## config.mk

```make
export PLATFORM = asap7
export DESIGN_NAME = alu_resp_unit
export DESIGN_NICKNAME = d
export VERILOG_FILES = /design/src/rtl/alu_resp_unit.sv
export SDC_FILE = /design/constraint.sdc
export NUM_CORES = 1
export LEC_CHECK = 0
export BUFFER_PORTS_ARGS = -buffer_cell BUFx2_ASAP7_75t_R
export CORE_MARGIN = 1
export CORE_UTILIZATION = 31
export CORNER = TC
export CTS_CLUSTER_SIZE = 25
export DETAILED_ROUTE_END_ITERATION = 12
export HOLD_SLACK_MARGIN = 2.0
export MAX_ROUTING_LAYER = M5
export PLACE_DENSITY = 0.55
export SLEW_MARGIN = 20
export SYNTH_ARGS = -nofsm -noshare
export SYNTH_HDL_FRONTEND = slang
export SYNTH_SLANG_ARGS = --single-unit
```

## constraint.sdc

```tcl
# times in ps, capacitances in fF
create_clock -name clk -period 1978 [get_ports clk]
set_clock_uncertainty 20 [all_clocks]
set_input_delay 395.6 -clock clk [delete_from_list [all_inputs] [get_ports clk]]
set_output_delay 395.6 -clock clk [all_outputs]
set_load 0.5 [all_outputs]
```

## src/rtl/alu_resp_unit.sv

```systemverilog
// ============================================================================
// Module      : alu_resp_unit
// Description : Single-cycle ALU feeding a DEPTH-entry in-order result FIFO
//               with a wrapping sequence tag. Macro ALU_RESP_OVF_EN adds a
//               signed-overflow flag to each buffered result.
// Revision    : 1.0 - initial release
// ============================================================================
`default_nettype none

module alu_resp_unit #(
    parameter int DEPTH = 2,
    parameter int TAG_W = 4
) (
    input  logic             clk,
    input  logic             rst_n,
    input  logic             req_valid,
    output logic             req_ready,
    input  logic [31:0]      req_a,
    input  logic [31:0]      req_b,
    input  logic [2:0]       req_sel,
    output logic             resp_valid,
    input  logic             resp_ready,
    output logic [31:0]      resp_out,
    output logic             resp_zero,
`ifdef ALU_RESP_OVF_EN
    output logic             resp_ovf,
`endif
    output logic [TAG_W-1:0] resp_tag
);

    localparam int c_addr_w = (DEPTH > 1) ? $clog2(DEPTH) : 1;
`ifdef ALU_RESP_OVF_EN
    localparam int c_entry_w = 32 + 1 + TAG_W + 1;
`else
    localparam int c_entry_w = 32 + 1 + TAG_W;
`endif
    localparam logic [c_addr_w:0]   c_depth   = (c_addr_w + 1)'(DEPTH);
    localparam logic [c_addr_w:0]   c_cnt_one = (c_addr_w + 1)'(1);
    localparam logic [c_addr_w-1:0] c_ptr_one = c_addr_w'(1);
    localparam logic [TAG_W-1:0]    c_tag_one = TAG_W'(1);

    logic [c_entry_w-1:0] mem_q [DEPTH];
    logic [c_entry_w-1:0] entry_d;
    logic [c_entry_w-1:0] head;
    logic [c_addr_w-1:0]  wr_ptr_q, wr_ptr_d;
    logic [c_addr_w-1:0]  rd_ptr_q, rd_ptr_d;
    logic [c_addr_w:0]    count_q, count_d;
    logic [TAG_W-1:0]     tag_q, tag_d;
    logic [31:0]          sum, diff, result;
    logic                 ovf;
    logic                 push, pop;

    // Outputs are gated by rst_n/occupancy so they read zero during reset
    // without needing to clear the storage array.
    assign req_ready  = rst_n && (count_q < c_depth);
    assign resp_valid = (count_q != '0);
    assign push       = req_valid && req_ready;
    assign pop        = resp_valid && resp_ready;

    always_comb begin
        sum    = req_a + req_b;
        diff   = req_a - req_b;
        result = '0;
        ovf    = 1'b0;
        case (req_sel)
            3'b000: result = req_a & req_b;
            3'b001: result = req_a | req_b;
            3'b100: begin
                result = sum;
                ovf    = (req_a[31] == req_b[31]) && (sum[31] != req_a[31]);
            end
            3'b101: begin
                result = diff;
                ovf    = (req_a[31] != req_b[31]) && (diff[31] != req_a[31]);
            end
            3'b110: result = req_a ^ req_b;
            default: result = '0;
        endcase
`ifdef ALU_RESP_OVF_EN
        entry_d = {ovf, tag_q, (result == '0), result};
`else
        entry_d = {tag_q, (result == '0), result};
`endif
    end

    always_comb begin
        wr_ptr_d = wr_ptr_q;
        rd_ptr_d = rd_ptr_q;
        tag_d    = tag_q;
        count_d  = count_q;
        if (push) begin
            wr_ptr_d = wr_ptr_q + c_ptr_one;
            tag_d    = tag_q + c_tag_one;
        end
        if (pop) begin
            rd_ptr_d = rd_ptr_q + c_ptr_one;
        end
        case ({push, pop})
            2'b10:   count_d = count_q + c_cnt_one;
            2'b01:   count_d = count_q - c_cnt_one;
            default: count_d = count_q;
        endcase
    end

    always_ff @(posedge clk or negedge rst_n) begin
        if (!rst_n) begin
            wr_ptr_q <= '0;
            rd_ptr_q <= '0;
            count_q  <= '0;
            tag_q    <= '0;
        end else begin
            wr_ptr_q <= wr_ptr_d;
            rd_ptr_q <= rd_ptr_d;
            count_q  <= count_d;
            tag_q    <= tag_d;
        end
    end

    always_ff @(posedge clk) begin
        if (push) begin
            mem_q[wr_ptr_q] <= entry_d;
        end
    end

    always_comb begin
        head      = resp_valid ? mem_q[rd_ptr_q] : '0;
        resp_out  = head[31:0];
        resp_zero = head[32];
        resp_tag  = head[33 +: TAG_W];
`ifdef ALU_RESP_OVF_EN
        resp_ovf  = head[33 + TAG_W];
`endif
    end

endmodule

`default_nettype wire

```

## asap7_excerpts/config.mk

```make
# Some lines of asap7/config.mk
# A value set with ?= is a default, which the design's own settings replace.
export DONT_USE_CELLS          = *x1p*_ASAP7* *xp*_ASAP7*
export DONT_USE_CELLS          += SDF* ICG*
export IO_PLACER_H             ?= M4
export IO_PLACER_V             ?= M5
export PLACE_DENSITY ?= 0.60
export MIN_ROUTING_LAYER       ?= M2
export MIN_CLK_ROUTING_LAYER   ?= M4
export MAX_ROUTING_LAYER       ?= M7
```

## asap7_excerpts/tech.lef

```lef
# Some lines of asap7/lef/asap7_tech_1x_201209.lef
LAYER M1
  TYPE ROUTING ;
  DIRECTION VERTICAL ;
  PITCH 0.036 ;
  WIDTH 0.018 ;
END M1
LAYER M2
  TYPE ROUTING ;
  DIRECTION HORIZONTAL ;
  WIDTH 0.018 ;
  PITCH 0.045 0.036 ;
END M2
LAYER M3
  TYPE ROUTING ;
  DIRECTION VERTICAL ;
  PITCH 0.036 ;
  WIDTH 0.018 ;
END M3
LAYER M4
  TYPE ROUTING ;
  DIRECTION HORIZONTAL ;
  PITCH 0.048 ;
  WIDTH 0.024 ;
END M4
LAYER M5
  TYPE ROUTING ;
  DIRECTION VERTICAL ;
  PITCH 0.048 ;
  WIDTH 0.024 ;
END M5
LAYER M6
  TYPE ROUTING ;
  DIRECTION HORIZONTAL ;
  PITCH 0.064 ;
  WIDTH 0.032 ;
END M6
LAYER M7
  TYPE ROUTING ;
  DIRECTION VERTICAL ;
  PITCH 0.064 ;
  WIDTH 0.032 ;
  TYPE ROUTING ;
  DIRECTION VERTICAL ;
END M7
# Some lines of asap7/lef/asap7sc7p5t_28_R_1x_220121a.lef
SITE asap7sc7p5t
  CLASS CORE ;
  SIZE 0.054 BY 0.270 ;
END asap7sc7p5t
```

## asap7_excerpts/setRC.tcl

```tcl
# Some lines of asap7/setRC.tcl
# kohm/um and fF/um, for estimates until the routed wires are extracted.
set_layer_rc -layer M2 -resistance 4.62311E-02 -capacitance 1.84542E-01
set_layer_rc -layer M3 -resistance 3.63251E-02 -capacitance 1.53955E-01
set_layer_rc -layer M4 -resistance 2.03083E-02 -capacitance 1.89434E-01
set_layer_rc -layer M5 -resistance 1.93005E-02 -capacitance 1.71593E-01
set_layer_rc -layer M6 -resistance 1.18619E-02 -capacitance 1.76146E-01
set_layer_rc -layer M7 -resistance 1.25311E-02 -capacitance 1.47030E-01
set_wire_rc -signal -resistance 3.23151E-02 -capacitance 1.73323E-01
set_wire_rc -clock -resistance 5.13971E-02 -capacitance 1.44549E-01
```

## asap7_excerpts/cells.lib

```liberty
/* An excerpt, not the whole library; the values are those that the flow read. It holds, for a
   selection of cell families, the type with the most total area after synthesis of the first run.
   Some cells of the worst setup path after synthesis of the first run are included. Delay tables
   are given for some arcs of that path, cut to the rows and columns near its slews and loads.
   Further tables are examples, with their first few index points only. Units and nominal
   conditions, the same in each file, are given once. Other cells, attributes and tables are
   omitted. */
/* asap7/lib/NLDM/asap7sc7p5t_AO_RVT_TT_nldm_211120.lib.gz */
library (asap7sc7p5t_AO_RVT_TT_nldm_211120) {
  delay_model : table_lookup;
  capacitive_load_unit (1,ff);
  leakage_power_unit : "1pW";
  time_unit : "1ps";
  voltage_unit : "1V";
  nom_temperature : 25;
  nom_voltage : 0.7;
  operating_conditions (PVT_0P7V_25C) {
    process : 1;
    temperature : 25;
    voltage : 0.7;
  }
  lu_table_template (delay_template_7x7_x1) {
    variable_1 : input_net_transition;
    variable_2 : total_output_net_capacitance;
  }
  cell (AOI21x1_ASAP7_75t_R) {
    area : 0.11664;
    pin (Y) {
      direction : output;
      function : "(!A1 * !B) + (!A2 * !B)";
      timing () {
        related_pin : "A1";
        timing_sense : negative_unate;
        timing_type : combinational;
        cell_fall (delay_template_7x7_x1) {
          index_1 ("10, 20, 40, 80");
          index_2 ("0.72, 1.44, 2.88, 5.76");
          values ( \
            "9.59464, 11.6793, 15.8575, 24.0835", \
            "12.3065, 14.8763, 19.2206, 27.3657", \
            "15.9235, 19.3821, 25.0564, 34.2292", \
            "20.5863, 25.2465, 32.6864, 45.0458" \
          );
        }
      }
    }
    pin (A1) {
      direction : input;
      capacitance : 1.11252;
    }
    pin (A2) {
      direction : input;
      capacitance : 0.963289;
    }
    pin (B) {
      direction : input;
      capacitance : 1.13437;
    }
  }
}
/* asap7/lib/NLDM/asap7sc7p5t_INVBUF_RVT_TT_nldm_220122.lib.gz */
library (asap7sc7p5t_INVBUF_RVT_TT_nldm_211120) {
  lu_table_template (delay_template_7x7_x1) {
    variable_1 : input_net_transition;
    variable_2 : total_output_net_capacitance;
  }
  cell (BUFx2_ASAP7_75t_R) {
    area : 0.0729;
    pin (Y) {
      direction : output;
      function : "A";
      timing () {
        related_pin : "A";
        timing_sense : positive_unate;
        timing_type : combinational;
        cell_rise (delay_template_7x7_x1) {
          index_1 ("20, 40, 80");
          index_2 ("2.88, 5.76, 11.52");
          values ( \
            "25.515, 31.5351, 43.0399", \
            "31.04, 37.1229, 48.6769", \
            "38.488, 44.615, 56.2311" \
          );
        }
      }
    }
    pin (A) {
      direction : input;
      capacitance : 0.534279;
    }
  }
  cell (INVx1_ASAP7_75t_R) {
    area : 0.04374;
    pin (Y) {
      direction : output;
      function : "!A";
      timing () {
        related_pin : "A";
        timing_sense : negative_unate;
        timing_type : combinational;
        cell_fall (delay_template_7x7_x1) {
          index_1 ("40, 80");
          index_2 ("0.72, 1.44");
          values ( \
            "13.269, 17.8226", \
            "17.3575, 23.7179" \
          );
        }
      }
    }
    pin (A) {
      direction : input;
      capacitance : 0.619928;
    }
  }
}
/* asap7/lib/NLDM/asap7sc7p5t_OA_RVT_TT_nldm_211120.lib.gz */
library (asap7sc7p5t_OA_RVT_TT_nldm_211120) {
  lu_table_template (delay_template_7x7_x1) {
    variable_1 : input_net_transition;
    variable_2 : total_output_net_capacitance;
  }
  cell (OA21x2_ASAP7_75t_R) {
    area : 0.10206;
    leakage_power () {
      value : 177.822;
    }
    pin (Y) {
      direction : output;
      function : "(A1 * B) + (A2 * B)";
      timing () {
        related_pin : "A2";
        timing_sense : positive_unate;
        timing_type : combinational;
        cell_fall (delay_template_7x7_x1) {
          index_1 ("10, 20");
          index_2 ("1.44, 2.88");
          values ( \
            "25.1128, 28.5773", \
            "28.2634, 31.7266" \
          );
        }
      }
    }
    pin (A1) {
      direction : input;
      capacitance : 0.554684;
    }
    pin (A2) {
      direction : input;
      capacitance : 0.584891;
    }
    pin (B) {
      direction : input;
      capacitance : 0.572654;
    }
  }
}
/* asap7/lib/NLDM/asap7sc7p5t_SEQ_RVT_TT_nldm_220123.lib */
library (asap7sc7p5t_SEQ_RVT_TT_nldm_220123) {
  power_lut_template (passive_power_template_7x1) {
    variable_1 : input_transition_time;
  }
  cell (DFFHQNx1_ASAP7_75t_R) {
    area : 0.2916;
    leakage_power () {
      value : 229.737;
    }
    pin (QN) {
      direction : output;
      function : "IQN";
    }
    pin (CLK) {
      direction : input;
      capacitance : 0.474736;
      internal_power () {
        when : "(!D * !QN)";
        fall_power (passive_power_template_7x1) {
          index_1 ("5, 10");
          values ( \
            "0.573837, 0.570405" \
          );
        }
      }
    }
    pin (D) {
      direction : input;
      capacitance : 0.558822;
    }
    ff (IQN,IQNN) {
      clocked_on : "CLK";
      next_state : "!D";
    }
  }
}
/* asap7/lib/NLDM/asap7sc7p5t_SIMPLE_RVT_TT_nldm_211120.lib.gz */
library (asap7sc7p5t_SIMPLE_RVT_TT_nldm_211120) {
  lu_table_template (delay_template_7x7_x1) {
    variable_1 : input_net_transition;
    variable_2 : total_output_net_capacitance;
  }
  cell (AND5x2_ASAP7_75t_R) {
    area : 0.2916;
    pin (Y) {
      direction : output;
      function : "(A * B * C * D * E)";
      timing () {
        related_pin : "E";
        timing_sense : positive_unate;
        timing_type : combinational;
        cell_rise (delay_template_7x7_x1) {
          index_1 ("10, 20, 40");
          index_2 ("5.76, 11.52");
          values ( \
            "50.8171, 63.9418", \
            "52.7088, 65.8344", \
            "55.7327, 68.8504" \
          );
        }
      }
    }
    pin (A) {
      direction : input;
      capacitance : 0.997415;
    }
    pin (B) {
      direction : input;
      capacitance : 0.948971;
    }
    pin (C) {
      direction : input;
      capacitance : 0.977818;
    }
    pin (D) {
      direction : input;
      capacitance : 0.947618;
    }
    pin (E) {
      direction : input;
      capacitance : 0.934934;
    }
  }
  cell (MAJx2_ASAP7_75t_R) {
    area : 0.13122;
    leakage_power () {
      value : 196.641;
    }
    pin (Y) {
      direction : output;
      function : "(A * B) + (A * C) + (B * C)";
    }
    pin (A) {
      direction : input;
      capacitance : 0.597618;
    }
    pin (B) {
      direction : input;
      capacitance : 1.12771;
    }
    pin (C) {
      direction : input;
      capacitance : 0.95901;
    }
  }
  cell (NAND2x1_ASAP7_75t_R) {
    area : 0.08748;
    leakage_power () {
      value : 91.2355;
    }
    pin (Y) {
      direction : output;
      function : "(!A) + (!B)";
    }
    pin (A) {
      direction : input;
      capacitance : 0.990183;
    }
    pin (B) {
      direction : input;
      capacitance : 0.990331;
    }
  }
  cell (OR3x1_ASAP7_75t_R) {
    area : 0.08748;
    pin (Y) {
      direction : output;
      function : "(A) + (B) + (C)";
      timing () {
        related_pin : "C";
        timing_sense : positive_unate;
        timing_type : combinational;
        cell_rise (delay_template_7x7_x1) {
          index_1 ("10, 20, 40, 80");
          index_2 ("2.88, 5.76");
          values ( \
            "25.0419, 36.5235", \
            "28.1275, 39.6234", \
            "32.7036, 44.2243", \
            "38.6719, 50.3791" \
          );
        }
      }
    }
    pin (A) {
      direction : input;
      capacitance : 0.591509;
    }
    pin (B) {
      direction : input;
      capacitance : 0.553062;
    }
    pin (C) {
      direction : input;
      capacitance : 0.553348;
    }
  }
  cell (XNOR2x2_ASAP7_75t_R) {
    area : 0.16038;
    leakage_power () {
      value : 236.537;
    }
    pin (Y) {
      direction : output;
      function : "(A * B) + (!A * !B)";
    }
    pin (A) {
      direction : input;
      capacitance : 0.972655;
    }
    pin (B) {
      direction : input;
      capacitance : 0.940348;
    }
  }
}
```

* Cells and area after synthesis of the first run, for the excerpt's cell types
Instances and area:
- DFFHQNx1 | count 74, area 21.578 um2
- NAND2x1 | count 131, area 11.460 um2
- OA21x2 | count 94, area 9.594 um2
- XNOR2x2 | count 53, area 8.500 um2
- MAJx2 | count 50, area 6.561 um2
- BUFx2 | count 86, area 6.269 um2
- AOI21x1 | count 35, area 4.082 um2
- INVx1 | count 90, area 3.937 um2
- OR3x1 | count 37, area 3.237 um2
- AND5x2 | count 1, area 0.292 um2
- other types (42) | count 590, area 72.127 um2
- total | count 1241, area 147.637 um2

* Slew, load and delay along the worst setup path after synthesis of the first run
Ideal clock, no wire load.
Launch: kind in2reg, arrival at the input port 395.6 ps
Arcs:
- INVx1 | arc A->Y, edges fall->rise, input slew 0.0 ps, fanout 7, load 4.33 fF, arc delay 19.6 ps, output arrival 415.2 ps
- OR3x1 | arc C->Y, edges rise->rise, input slew 39.9 ps, fanout 6, load 3.82 fF, arc delay 36.5 ps, output arrival 451.6 ps
- BUFx2 | arc A->Y, edges rise->rise, input slew 36.6 ps, fanout 10, load 5.98 fF, arc delay 36.6 ps, output arrival 488.2 ps
- BUFx2 | arc A->Y, edges rise->rise, input slew 30.3 ps, fanout 10, load 7.59 fF, arc delay 38.1 ps, output arrival 526.3 ps
- AOI21x1 | arc A1->Y, edges rise->fall, input slew 37.0 ps, fanout 1, load 2.00 fF, arc delay 20.8 ps, output arrival 547.2 ps
- FAx1 | arc B->CON, edges fall->rise, input slew 24.0 ps, fanout 2, load 1.59 fF, arc delay 33.5 ps, output arrival 580.7 ps
- INVx1 | arc A->Y, edges rise->fall, input slew 48.5 ps, fanout 1, load 1.13 fF, arc delay 16.9 ps, output arrival 597.6 ps
- MAJx2 | arc B->Y, edges fall->fall, input slew 18.7 ps, fanout 2, load 1.54 fF, arc delay 32.8 ps, output arrival 630.4 ps
- OA21x2 | arc A2->Y, edges fall->fall, input slew 12.7 ps, fanout 3, load 2.51 fF, arc delay 28.5 ps, output arrival 658.9 ps
- AO21x1 | arc A1->Y, edges fall->fall, input slew 15.0 ps, fanout 3, load 2.29 fF, arc delay 28.9 ps, output arrival 687.9 ps
- XNOR2x2 | arc B->Y, edges fall->rise, input slew 19.9 ps, fanout 2, load 1.54 fF, arc delay 32.9 ps, output arrival 720.8 ps
- OA21x2 | arc A2->Y, edges rise->rise, input slew 13.1 ps, fanout 1, load 0.47 fF, arc delay 20.4 ps, output arrival 741.2 ps
- AND5x1 | arc C->Y, edges rise->rise, input slew 8.5 ps, fanout 1, load 0.51 fF, arc delay 38.3 ps, output arrival 779.6 ps
- AND5x1 | arc E->Y, edges rise->rise, input slew 14.9 ps, fanout 1, load 0.47 fF, arc delay 40.8 ps, output arrival 820.3 ps
- AND5x1 | arc D->Y, edges rise->rise, input slew 14.6 ps, fanout 1, load 0.93 fF, arc delay 42.4 ps, output arrival 862.7 ps
- AND5x2 | arc E->Y, edges rise->rise, input slew 18.5 ps, fanout 2, load 2.06 fF, arc delay 44.0 ps, output arrival 906.7 ps
- AO31x2 | arc A2->Y, edges rise->rise, input slew 19.9 ps, fanout 1, load 0.56 fF, arc delay 22.3 ps, output arrival 929.0 ps
At the end point: arrival 929.0 ps, data required time 1938.2 ps, setup slack 1009.2 ps

==> results of run 1 <==
==> stage by stage <==
| step | hold slack, ps | cells | setup slack, ps | total power, mW | area [um^2] |
|---|---|---|---|---|---|
| floorplan | 32.25 | 1248 | 1009 | 0.2672 | 147.9 |
| global placement | 33.83 | 1421 | 890.8 | 0.3056 | 152.9 |
| detailed placement | 34.20 | 1421 | 889.0 | 0.3067 | 152.9 |
| CTS | 34.19 | 1437 | 952.4 | 0.3484 | 155.7 |
| global route | 35.54 | 1441 | 925.6 | 0.3646 | 156.6 |
| finish | 33.71 | 1441 | 939.2 | 0.3492 | 156.6 |
==> sequential cells by signal, indices dropped and copies added (netlist names) <==
register and cells:
tag_q 4, mem_q 74, wr_ptr_q 1, count_q 2, rd_ptr_q 1
==> critical path: stages <==
cell and delay, ps:
BUFx2 46, INVx1 18, BUFx3 50, OR3x1 76, BUFx3 63, OA211x2 61, OR4x1 46, MAJx2 36
AO21x1 23, AO221x1 36, NAND3x1 20, OA211x2 33, AND2x2 20, AND5x1 40, AND5x2 44, AO31x2 23
==> layer usage <==
layer / vias to the layer above / part of all wire
M1: 4497 / -
M2: 6570 / 0.46
M3: 636 / 0.43
M4: 54 / 0.083
M5: 0 / 0.021
M6: 0 / 0
M7: - / 0
==> power breakdown <==
part | internal [mW] | switching, mW | total [mW]
Combinational | 0.107 | 0.0881 | 0.195
Clock | 0.0230 | 0.0196 | 0.0427
Sequential | 0.0939 | 0.0178 | 0.112
==> cell usage after synthesis (all sizes together) (15+ instances only) <==
| cell type | n |
|---|---|
| OR3 | 38 |
| AO32 | 18 |
| OAI21 | 22 |
| OA211 | 69 |
| OA21 | 94 |
| NOR2 | 39 |
| DFFHQN | 74 |
| AND3 | 40 |
| OA31 | 15 |
| XNOR2 | 56 |
| BUF | 105 |
| AOI21 | 35 |
| OR4 | 30 |
| AND2 | 73 |
| AO21 | 58 |
| OR2 | 26 |
| XOR2 | 46 |
| NAND2 | 131 |
| MAJ | 50 |
| INV | 90 |
==> worst max-delay path by stage <==
stage,from,to,slack (ps),cells past startpoint
3_3_place_gp,req_sel[2],mem_q[0][32],891,16
4_1_cts,req_sel[2],mem_q[0][32],952,16
5_1_grt,req_sel[2],mem_q[0][32],926,16
2_1_floorplan,req_sel[0],mem_q[0][32],1009,17
3_5_place_dp,req_sel[2],mem_q[0][32],889,16
6_report,req_sel[2],mem_q[0][32],939,16
==> area by class of cell <==
class | count | area (um^2)
Fill cell | 2301 | 313.4
Multi-Input combinational cell | 963 | 110.6
Sequential cell | 82 | 24.61
Timing Repair Buffer | 122 | 9.667
Tap cell | 160 | 4.666
Inverter | 90 | 3.937
Clock buffer | 11 | 2.129
Clock inverter | 5 | 0.7144
Tie cell | 8 | 0.3499
==> cell families after synthesis <==
logic type / count (synthesis) / share of synthesized area
buf+inv: 195 / 0.08414
other cells: 1 / 0.0002963
flops: 82 / 0.1667
fa+ha+maj: 51 / 0.04582
simple gates: 421 / 0.2663
compound gates: 389 / 0.3255
xor+xnor: 102 / 0.1112
==> reports/summary.txt, run 1 <==
status = finished clean
critical path arrival = 1060 ps
r2r setup slk = 1612 ps
Cells after Synth = 1241
Initial DRT Pass Iterations = 4
clock sink total = 82
Worst slew margin = 0.2759
RSZ-0062 raised after global routing = false
Routed WL = 3925 um
yosys warns = 1
min-delay src = mem_q[0][28]
Util after Layout = 0.3332
Worst Hold Path EP = mem_q[0][28]
FFs w/ async S/R, synth = 0.09756
Die Span X = 23.82 um
Hold Buf Count CTS = 0
share of cells above drive strength 1 = 0.4684
Die Footprint = 567.5 um^2
RR Endpoint = mem_q[0][1]
Hold Crit Class = reg2reg
Resize count post-CTS = 0
most common cell after layout, fill and taps aside = NAND2x1
core area = 470.1 um^2
WL/cell = 2.724 um
Via density = 8.159
M4 usage = 0.01444
CTS buffer count = 9
Seq cells post-synth = 82
first-pass GRT wire length = 5828 um
post-synthesis sequential area ratio = 0.1667
final slew viol count = 0
initial core utilization = 0.3141
setup TNS = 0 ps
via count = 11757
# IOs = 110
post-layout min period = 1039 ps
wire length on M2 = 1814 um
root buffer cell = BUFx8
n_diodes = 0
Die Span Y = 23.82 um
Worst Setup Start Kind = input pin
Max-Cap Viols = 0
Reg-to-Reg Start = count_q[1]
Layout Nets = 1348
commonest cells after routing, fill and taps aside = 131 x NAND2x1, 109 x BUFx2, 94 x OA21x2
DRC violation count after routing = 0
Netlist cell types = 52
DRT antenna net count = 0
Setup crit end kind = register
post-synth top area share = 0.1462
fin crit share = 0.5252
number of port buffers = 109
final setup fails = 0
Final Hold Fails = 0
Synth area leader = DFFHQNx1
Post-Syn Area = 147.6 um^2
WS Path Type = in2reg
Initial DRC Count = 239
synthesized area per cell = 0.1190 um^2
GR Util M3 = 0.1446
total grt overflow = 0
row cnt = 80
slew at the pin with the worst max-slew slack = 231.7 ps
Peak Freq = 962.6 MHz
Synth Flop Type = DFFHQNx1
largest cells by area after synthesis = DFFHQNx1 15%, NAND2x1 7.8%, OA21x2 6.5%
CP Max Fanout = 32
worst skew pair latency = 54 ps
synthesis-to-layout area growth = 6.093%
R2R depth = 5
clock transition at the registers of the reported paths = 19 ps
Pwr Density = 2230 nW/um^2
clock buffer depth = 2
number of global-route vias before repair = 10194
largest net degree at the start of global routing = 76
M4 wire length = 327 um
HPWL after detailed placement = 3000 um
WP data required = 1999 ps
TritonCTS clock tree = built
most used routing layer = M2
M3 WL post-DR = 1702 um
GPL Wtd Cong = 0.6187
hold depth = 1
grt M2 use = 0.2236
Setup Buffers After CTS = 0
overall routing resource usage = 0.1057
P_leak = 119.0 nW
peak supply drop = 1.747 mV
H-tree levels = 3
(Power assumes the default switching activity.)
==> run 2, diff against run 1 <==
==> constraint.sdc (replaced) <==
# times in ps, capacitances in fF
create_clock -name clk -period 1000 [get_ports clk]
set_clock_uncertainty 20 [all_clocks]
set_input_delay 200 -clock clk [delete_from_list [all_inputs] [get_ports clk]]
set_output_delay 200 -clock clk [all_outputs]
set_load 0.5 [all_outputs]
==> reports/summary.txt, run 2 (synthesis gave the netlist of run 1 again) <==
status = finished clean
Top Registers = mem_q (74), tag_q (4), count_q (2)
initial core utilization = 0.3141
Worst Setup Start Kind = input pin
clock sink total = 82
Routed WL = 3909 um
commonest cells after routing, fill and taps aside = 131 x NAND2x1, 110 x BUFx2, 94 x OA21x2
peak supply drop = 2.925 mV
# IOs = 110
Hold Crit Class = reg2reg
row cnt = 80
max FFs per register = 74
Placed Area = 153.0 um^2
DRC violation count after routing = 0
Initial DRC Count = 284
post-layout min period = 794.6 ps
overall routing resource usage = 0.1047
slowest cell on the critical path = INVx1
Worst path max stage delay = 75 ps
Initial DRT Pass Iterations = 4
core area = 470.1 um^2
Die Footprint = 567.5 um^2
Hold Buf Count CTS = 0
CP Max Fanout = 22
fin crit share = 0.7946
final setup fails = 0
worst skew pair latency = 53 ps
Design Power = 699.5 uW
number of global-route vias before repair = 10016
root buffer cell = BUFx8
slew at the pin with the worst max-slew slack = 211.4 ps
TritonCTS clock tree = built
Final Instance Area = 156.9 um^2
H-tree levels = 3
WL/cell = 2.709 um
Setup Buffers After CTS = 0
n_diodes = 0
Die Span Y = 23.82 um
CTS buffer count = 9
Peak Freq = 1259 MHz
WS Path Type = in2reg
first-pass GRT wire length = 5763 um
crit path cell chain = BUFx2 -> INVx1 -> BUFx3 -> AO32x1 -> XOR2x2 -> OA211x2 -> AO21x1 -> XOR2x2 -> AO222x2 -> NOR3x1 -> AND5x1 -> AND5x1 -> AND5x1 -> AND5x2 -> AO31x2
final slew viol count = 0
share of cells above drive strength 1 = 0.4692
Resize count post-CTS = 0
Buf/Inv on CP = 3
Max-Cap Viols = 0
WP data required = 1021 ps
cell family with most CP delay = simple AND/OR/NAND/NOR gates
clock buffer depth = 2
Util after Layout = 0.3338
synthesis-to-layout area growth = 6.281%
Setup crit end kind = register
setup TNS = 0 ps
Die Span X = 23.82 um
Pwr Density = 4458 nW/um^2
P_leak = 119.8 nW
Via density = 8.090
Final Hold Fails = 0
critical path arrival = 816 ps
total grt overflow = 0
Layout Nets = 1350
HPWL after detailed placement = 3012 um
largest net degree at the start of global routing = 76
via count = 11674
Largest Register = mem_q
DRT antenna net count = 0
RSZ-0062 raised after global routing = false
Worst slew margin = 0.3393
GPL Wtd Cong = 0.6326
clock transition at the registers of the reported paths = 18 ps
cell mode on critical path = AND5x1
Final Non-Filler Cells = 1443
most common cell after layout, fill and taps aside = NAND2x1
Inst Count DP = 1423
number of port buffers = 109
run 2: path summary, 6_finish.rpt:
path / from / to / slack, ps / depth (start not counted)
worst max-delay path: req_sel[1] / mem_q[0][32] / 205 / 15
worst min-delay path: mem_q[0][28] / mem_q[0][28] / 34 / 1
worst max register to register: count_q[1] / mem_q[0][2] / 625 / 5
worst min register to register: mem_q[0][28] / mem_q[0][28] / 34 / 1
max in group asynchronous: rst_n / tag_q[0] / 821 / 1
min in group asynchronous: rst_n / rd_ptr_q / 123 / 1
run 2: cell type report:
cell class                      count  area [um^2]
Inverter                           90        3.937
Tie cell                            8       0.3499
Multi-Input combinational cell    963        110.6
Tap cell                          160        4.666
Clock buffer                       13        2.726
Clock inverter                      3       0.2770
Sequential cell                    82        24.61
Fill cell                        2301        313.1
Timing Repair Buffer              124        9.783
run 2: power by group:
group | switching (mW) | internal, mW
clock | 0.0367 | 0.0573
sequential | 0.0348 | 0.186
combinational | 0.174 | 0.210
run 2: through the flow:
step                setup WS [ps]  hold WS, ps
floorplan                   226.8        32.25
global placement            150.9        33.55
detailed placement          146.1        34.10
CTS                         208.2        34.16
global route                191.2        36.29
finish                      205.4        33.72
run 2: worst register-to-register path: stages, from the launching register on:
cell and delay, ps:
DFFASRHQNx1 72, AND3x1 62, NAND2x1 59, BUFx3 79, AND2x2 56, AOI21x1 12
run 2: routing by layer:
| metal | vias up | track usage | routed length (um) | part of all wire |
|---|---|---|---|---|
| M1 | 4504 | - | - | - |
| M2 | 6453 | 0.2216 | 1822 | 0.47 |
| M3 | 661 | 0.1424 | 1689 | 0.43 |
| M4 | 56 | 0.01650 | 318 | 0.081 |
| M5 | 0 | 0.01212 | 78 | 0.020 |
| M6 | 0 | - | 0 | 0 |
| M7 | - | - | 0 | 0 |
